<file path="config.mk">
export PLATFORM = ihp-sg13g2
export DESIGN_NAME = topk_stream
export DESIGN_NICKNAME = d
export VERILOG_FILES = /design/src/rtl/topk_stream.sv
export SDC_FILE = /design/constraint.sdc
export NUM_CORES = 2
export LEC_CHECK = 0
export ABC_AREA = 1
export BUFFER_PORTS_ARGS = -buffer_cell sg13g2_buf_2
export CAP_MARGIN = 20
export CORE_MARGIN = 35
export CORE_UTILIZATION = 25
export CTS_CLUSTER_DIAMETER = 100
export DETAILED_ROUTE_END_ITERATION = 7
export GPL_TIMING_DRIVEN = 0
export HOLD_SLACK_MARGIN = 0.1
export PLACE_DENSITY_LB_ADDON = 0.08
export REMOVE_ABC_BUFFERS = 1
export SYNTH_ARGS = -nofsm -noshare
export SYNTH_HDL_FRONTEND = slang
export SYNTH_SLANG_ARGS = --single-unit
</file>
<file path="constraint.sdc">
create_clock -name clk -period 2.5 [get_ports clk]
set_clock_uncertainty 0.2 [all_clocks]
set_input_delay 0.125 -clock clk [delete_from_list [all_inputs] [get_ports clk]]
set_output_delay 0.125 -clock clk [all_outputs]
set_load 0.02 [all_outputs]
</file>
<file path="src/rtl/topk_stream.sv">
// topk_stream: streaming top-K selector.
//   Accepts frames as beats of L = 2**LOG_LANES elements over a valid/ready
//   handshake. Inserts one lane per cycle into a sorted K-entry table (best
//   first), then presents the table on a valid/ready result port at frame end
//   and clears itself for the next frame.
// Ports:
//   clk, rst (async, active-low)
//   i_valid/i_ready/i_last/i_min/x   input beat handshake, frame end, mode, data
//   o_valid/o_ready                  result handshake
//   y, y_idx, o_count                sorted values, source indices, fill count
//
// state  | meaning
// -------+-----------------------------------------------------------
// S_IDLE | waiting for an input beat, i_ready=1
// S_INS  | inserting the latched beat, one lane per cycle
// S_OUT  | frame result held on outputs until o_ready
module topk_stream #(
    parameter int DATA_WIDTH = 32,
    parameter int LOG_LANES  = 2,
    parameter int K          = 16,
    parameter int IDX_WIDTH  = 16,
    parameter int SIGNED     = 1
) (
    input  logic                                 clk,
    input  logic                                 rst,
    input  logic                                 i_valid,
    output logic                                 i_ready,
    input  logic                                 i_last,
    input  logic                                 i_min,
    input  logic [DATA_WIDTH*(2**LOG_LANES)-1:0] x,
    output logic                                 o_valid,
    input  logic                                 o_ready,
    output logic [DATA_WIDTH*K-1:0]              y,
    output logic [IDX_WIDTH*K-1:0]               y_idx,
    output logic [$clog2(K+1)-1:0]               o_count
);

    localparam int L  = 2**LOG_LANES;
    localparam int CW = $clog2(K+1);
    localparam int LW = (LOG_LANES > 0) ? LOG_LANES : 1;

    typedef enum logic [1:0] {S_IDLE, S_INS, S_OUT} state_t;

    state_t                     state_q, state_d;
    logic [LW-1:0]              lane_q, lane_d;
    logic [DATA_WIDTH*L-1:0]    beat_q, beat_d;
    logic                       last_q, last_d;
    logic                       min_q, min_d;
    logic                       first_q, first_d;
    logic [IDX_WIDTH-1:0]       idx_q, idx_d;
    logic [CW-1:0]              count_q, count_d;
    logic [DATA_WIDTH-1:0]      val_q [K];
    logic [DATA_WIDTH-1:0]      val_d [K];
    logic [IDX_WIDTH-1:0]       vid_q [K];
    logic [IDX_WIDTH-1:0]       vid_d [K];

    logic [DATA_WIDTH-1:0]      elem;
    logic [K-1:0]               keep;
    logic [K:0]                 keep_ext;

    function automatic logic elem_better(input logic [DATA_WIDTH-1:0] a,
                                         input logic [DATA_WIDTH-1:0] b,
                                         input logic mn);
        logic gt;
        logic lt;
        gt = 1'b0;
        lt = 1'b0;
        if (SIGNED != 0) begin
            gt = $signed(a) > $signed(b);
            lt = $signed(a) < $signed(b);
        end else begin
            gt = a > b;
            lt = a < b;
        end
        return mn ? lt : gt;
    endfunction

    assign elem = beat_q[lane_q*DATA_WIDTH +: DATA_WIDTH];

    // keep[i]: slot i is filled and at least as good as the new element.
    // Because the table is sorted, keep is a prefix; its length is the
    // insertion position. Equal entries stay ahead, so earlier wins ties.
    always_comb begin
        keep = '0;
        for (int i = 0; i < K; i++) begin
            keep[i] = (CW'(i) < count_q) && !elem_better(elem, val_q[i], min_q);
        end
        // keep_ext[i] is keep[i-1], with a virtual always-kept slot above 0
        keep_ext = {keep, 1'b1};
    end

    always_comb begin
        state_d = state_q;
        lane_d  = lane_q;
        beat_d  = beat_q;
        last_d  = last_q;
        min_d   = min_q;
        first_d = first_q;
        idx_d   = idx_q;
        count_d = count_q;
        val_d   = val_q;
        vid_d   = vid_q;
        i_ready = 1'b0;
        o_valid = 1'b0;

        case (state_q)
            S_IDLE: begin
                i_ready = 1'b1;
                if (i_valid) begin
                    beat_d = x;
                    last_d = i_last;
                    if (first_q) begin
                        min_d   = i_min;
                        first_d = 1'b0;
                    end
                    lane_d  = '0;
                    state_d = S_INS;
                end
            end
            S_INS: begin
                // Slot 0 takes the element unless it is kept; other slots
                // take the element at the insertion point or shift down.
                if (!keep[0]) begin
                    val_d[0] = elem;
                    vid_d[0] = idx_q;
                end
                for (int i = 1; i < K; i++) begin
                    if (!keep[i]) begin
                        if (keep_ext[i]) begin
                            val_d[i] = elem;
                            vid_d[i] = idx_q;
                        end else begin
                            val_d[i] = val_q[i-1];
                            vid_d[i] = vid_q[i-1];
                        end
                    end
                end
                idx_d = idx_q + 1'b1;
                if (count_q < CW'(K)) begin
                    count_d = count_q + 1'b1;
                end
                lane_d = lane_q + 1'b1;
                if (lane_q == LW'(L-1)) begin
                    state_d = last_q ? S_OUT : S_IDLE;
                end
            end
            S_OUT: begin
                o_valid = 1'b1;
                if (o_ready) begin
                    for (int i = 0; i < K; i++) begin
                        val_d[i] = '0;
                        vid_d[i] = '0;
                    end
                    count_d = '0;
                    idx_d   = '0;
                    first_d = 1'b1;
                    state_d = S_IDLE;
                end
            end
            default: state_d = S_IDLE;
        endcase
    end

    always_ff @(posedge clk or negedge rst) begin
        if (!rst) begin
            state_q <= S_IDLE;
            lane_q  <= '0;
            beat_q  <= '0;
            last_q  <= 1'b0;
            min_q   <= 1'b0;
            first_q <= 1'b1;
            idx_q   <= '0;
            count_q <= '0;
            for (int i = 0; i < K; i++) begin
                val_q[i] <= '0;
                vid_q[i] <= '0;
            end
        end else begin
            state_q <= state_d;
            lane_q  <= lane_d;
            beat_q  <= beat_d;
            last_q  <= last_d;
            min_q   <= min_d;
            first_q <= first_d;
            idx_q   <= idx_d;
            count_q <= count_d;
            for (int i = 0; i < K; i++) begin
                val_q[i] <= val_d[i];
                vid_q[i] <= vid_d[i];
            end
        end
    end

    always_comb begin
        y     = '0;
        y_idx = '0;
        for (int i = 0; i < K; i++) begin
            y[i*DATA_WIDTH +: DATA_WIDTH]    = val_q[i];
            y_idx[i*IDX_WIDTH +: IDX_WIDTH]  = vid_q[i];
        end
    end

    assign o_count = count_q;

endmodule
</file>
==> flow_summary_export.csv <==
group,metric,value,unit
placed_design,place_area,121800,µm²
sta,hold_viol,0,
grt,grt_pass1_vias,69480,
grt,grt_max_degree,17,
finish,final_layout_size_suffix_gt1_share,21.05,%
clock_tree,clockBufferDepth,4,
detailed_routing,wl,617200,µm
grt,grt_pass1_wl,786500,µm
die,die_y,751.5,µm
run_status,violations,"fanout limit, setup timing",
worst_setup_path,crit_path_top_delay_cell,"dfrbpq_2",
clock_tree,cts-root-buf,"buf_16",
synthesis,post_synth_num_cell_types,39,
clock_tree,cts.sinks,924,
sta,worstMarginPinSlew,681.5,ps
run,cap_viol_max_count,0,
synthesis,syn-cell-area,116100,µm²
finish,area_delta_synth_final,27.59,%
finish,layout_commonest_cell,"nand2_1",
clock_tree,cts_inserted_buffers,177,
sta,setup_viol,782,
die,io_pins,909,
clock_tree,path_clk_slew,30,ps
worst_setup_path,critPathMaxStageDelay,220,ps
detailed_routing,vias,72020,
worst_setup_path,rrSetupSlack,-1450,ps
synthesis,netlist_instances,8828,
sta,slew_headroom,72.82,%
run_status,outcome,"complete, but fails checks",
grt,grt_usage,13.46,%
finish,nNetsFinal,11060,
die,die_w,751.5,µm
grt,antenna_found_initial,15,
sta,min_period_over_period,158.0,%
die,rows,179,
synthesis,ys_warn_count,1,
synthesis,synth_seq_area_share,38.98,%
die,taps,0,
synthesis,avgSynthCellArea,13.15,µm²
clock_tree,insertion_delay,460,ps
placed_design,gp_congestion,0.5308,
finish,fillCellCount,31470,
detailed_routing,metal2_length,283200,µm
placed_design,dp_hpwl,513000,µm
sta,fin_ws,-1450,ps
worst_setup_path,worst-path-max-fanout,8,
sta,fin_hold_ws,94.06,ps
placed_design,place_ws,-6658,ps
detailed_routing,antenna_left,0,
synthesis,yosys.area.top_type,"dfrbpq_1",
detailed_routing,drt_iter0_markers,5642,
sta,final_max_slew_viol_count,0,
worst_setup_path,cp.arrival,4080,ps
worst_setup_path,start_kind,"flip-flop",
finish,regArea,45270,µm²
worst_setup_path,required,2630,ps
worst_hold_path,holdCritPathClass,"reg2reg",
detailed_routing,route.metal3.wl,294400,µm
detailed_routing,drc,0,
clock_tree,htreeDepth,5,
finish,multi_input_area,56260,µm²
finish,fin_area,148200,µm²
synthesis,synth.area.top_cells,"dfrbpq_1 39%, nand2_1 16%, nand3_1 11%",
grt,gr-total-overflow,0,
placed_design,port_buffers,908,
die,start_util,25.20,%
worst_setup_path,crit_type,"reg2reg",
sta,rsz0062_at_grt,"yes",
detailed_routing,via_per_inst,6.571,
die,dieArea,564800,µm²
synthesis,synth_top_area_share,38.98,%
sta,drv_fanout,1,
sta,timing.fmax,253.2,MHz
finish,final_cell_mix,"2527 x nand2_1, 1387 x nand3_1, 1070 x buf_2",
clock_tree,cts_tree,"done",
die,core_area,460900,µm²
detailed_routing,drtPass1Iterations,5,
synthesis,synth_seq_cells,924,
sta,min_period,3950,ps
detailed_routing,wl_per_cell,56.31,µm
detailed_routing,wl_metal4,36810,µm
worst_setup_path,end_kind,"flip-flop",
area by class of cell:
cell class              count  area share (%)
diodes                      2        0.007348
clock buffers             190           5.700
clock inverters            24          0.1090
inverters                 684           2.898
multi-input cells        6422           37.97
flip-flops and latches    924           30.55
repair buffers           2714           22.76
layer usage:
layer   GRT usage, %  share of wire, %
Metal5        0.1540              0.44
Metal4         1.321               6.0
Metal3         23.49                48
Metal2         29.39                46
kinds of logic (layout without fill, tap and decap cells):
logic type	Yosys count	in the layout	share of synthesized area [%]
buffers and inverters	1482	3612	13.27
DFF	924	924	38.98
xor gates and xnor gates	40	40	0.5000
AOI/OAI and AO/OA	732	732	6.072
other	0	2	0
and+or+nand+nor	5531	5531	39.31
muxes	119	119	1.860
worst max-delay path, delay by kind of cell, from the launching register on:
family                 cells  cell delay (ps)
buffers and inverters     18             1730
flip-flops                 1              220
AND/OR/NAND/NOR           19             1380
AO/OA/AOI/OAI              2              240
flip-flops by register name, indices dropped and copies added (netlist names):
signal,cells
min_q,1
idx_q,16
state_q,2
o_count,5
lane_q,2
y_idx,256
beat_q,128
y,512
first_q,1
last_q,1
worst paths after layout:
check / cells after the start / to / from
min: 2 / y_idx[253]$_DFFE_PN0P_ / y_idx[253]$_DFFE_PN0P_
max reg2reg: 39 / y_idx[137]$_DFFE_PN0P_ / lane_q[0]$_DFFE_PN0P_
max in group asynchronous: 7 / y_idx[210]$_DFFE_PN0P_ / rst
min in group asynchronous: 3 / y_idx[61]$_DFFE_PN0P_ / rst
max: 39 / y_idx[137]$_DFFE_PN0P_ / lane_q[0]$_DFFE_PN0P_
min reg2reg: 2 / y_idx[253]$_DFFE_PN0P_ / y_idx[253]$_DFFE_PN0P_
repair_timing:
| item | in CTS | in global routing |
|---|---|---|
| setup buffers | 214 | 139 |
| resized for setup | 1268 | 413 |
| endpoints found under the setup margin | 791 | 787 |
| pin swaps | 116 | 135 |
| hold buffers | 304 | 0 |
| endpoints found under the hold margin | 156 | 0 |
through the flow:
stage                     setup TNS (ps)  util (%)  cells
after floorplan                 -2659320         -   8030
after global placement                 -     24.50   8938
after detailed placement        -3960840     26.44  10170
after CTS                       -1084910     31.20  10830
after global routing            -1166410     32.15  10960
final                            -939260     32.15  10960
cell usage after synthesis, drive strengths merged:
library cell and instances:
nand2 2806, nand3 1387, dfrbpq 924, buf 798, inv 684, nor2 596
o21ai 384, nand2b 283, a22oi 168, a21oi 167, nand4 155, mux2 119
nor2b 101, nor3 96, nor4 56, xnor2 39, nand3b 22, and2 21
a221oi 11, and3 3, or4 3, a21o 2, and4 1, or2 1
xor2 1
Power is left out: the tool's default activity adds up to more than one toggle a clock period on the data nets, which glitch-free logic cannot reach.
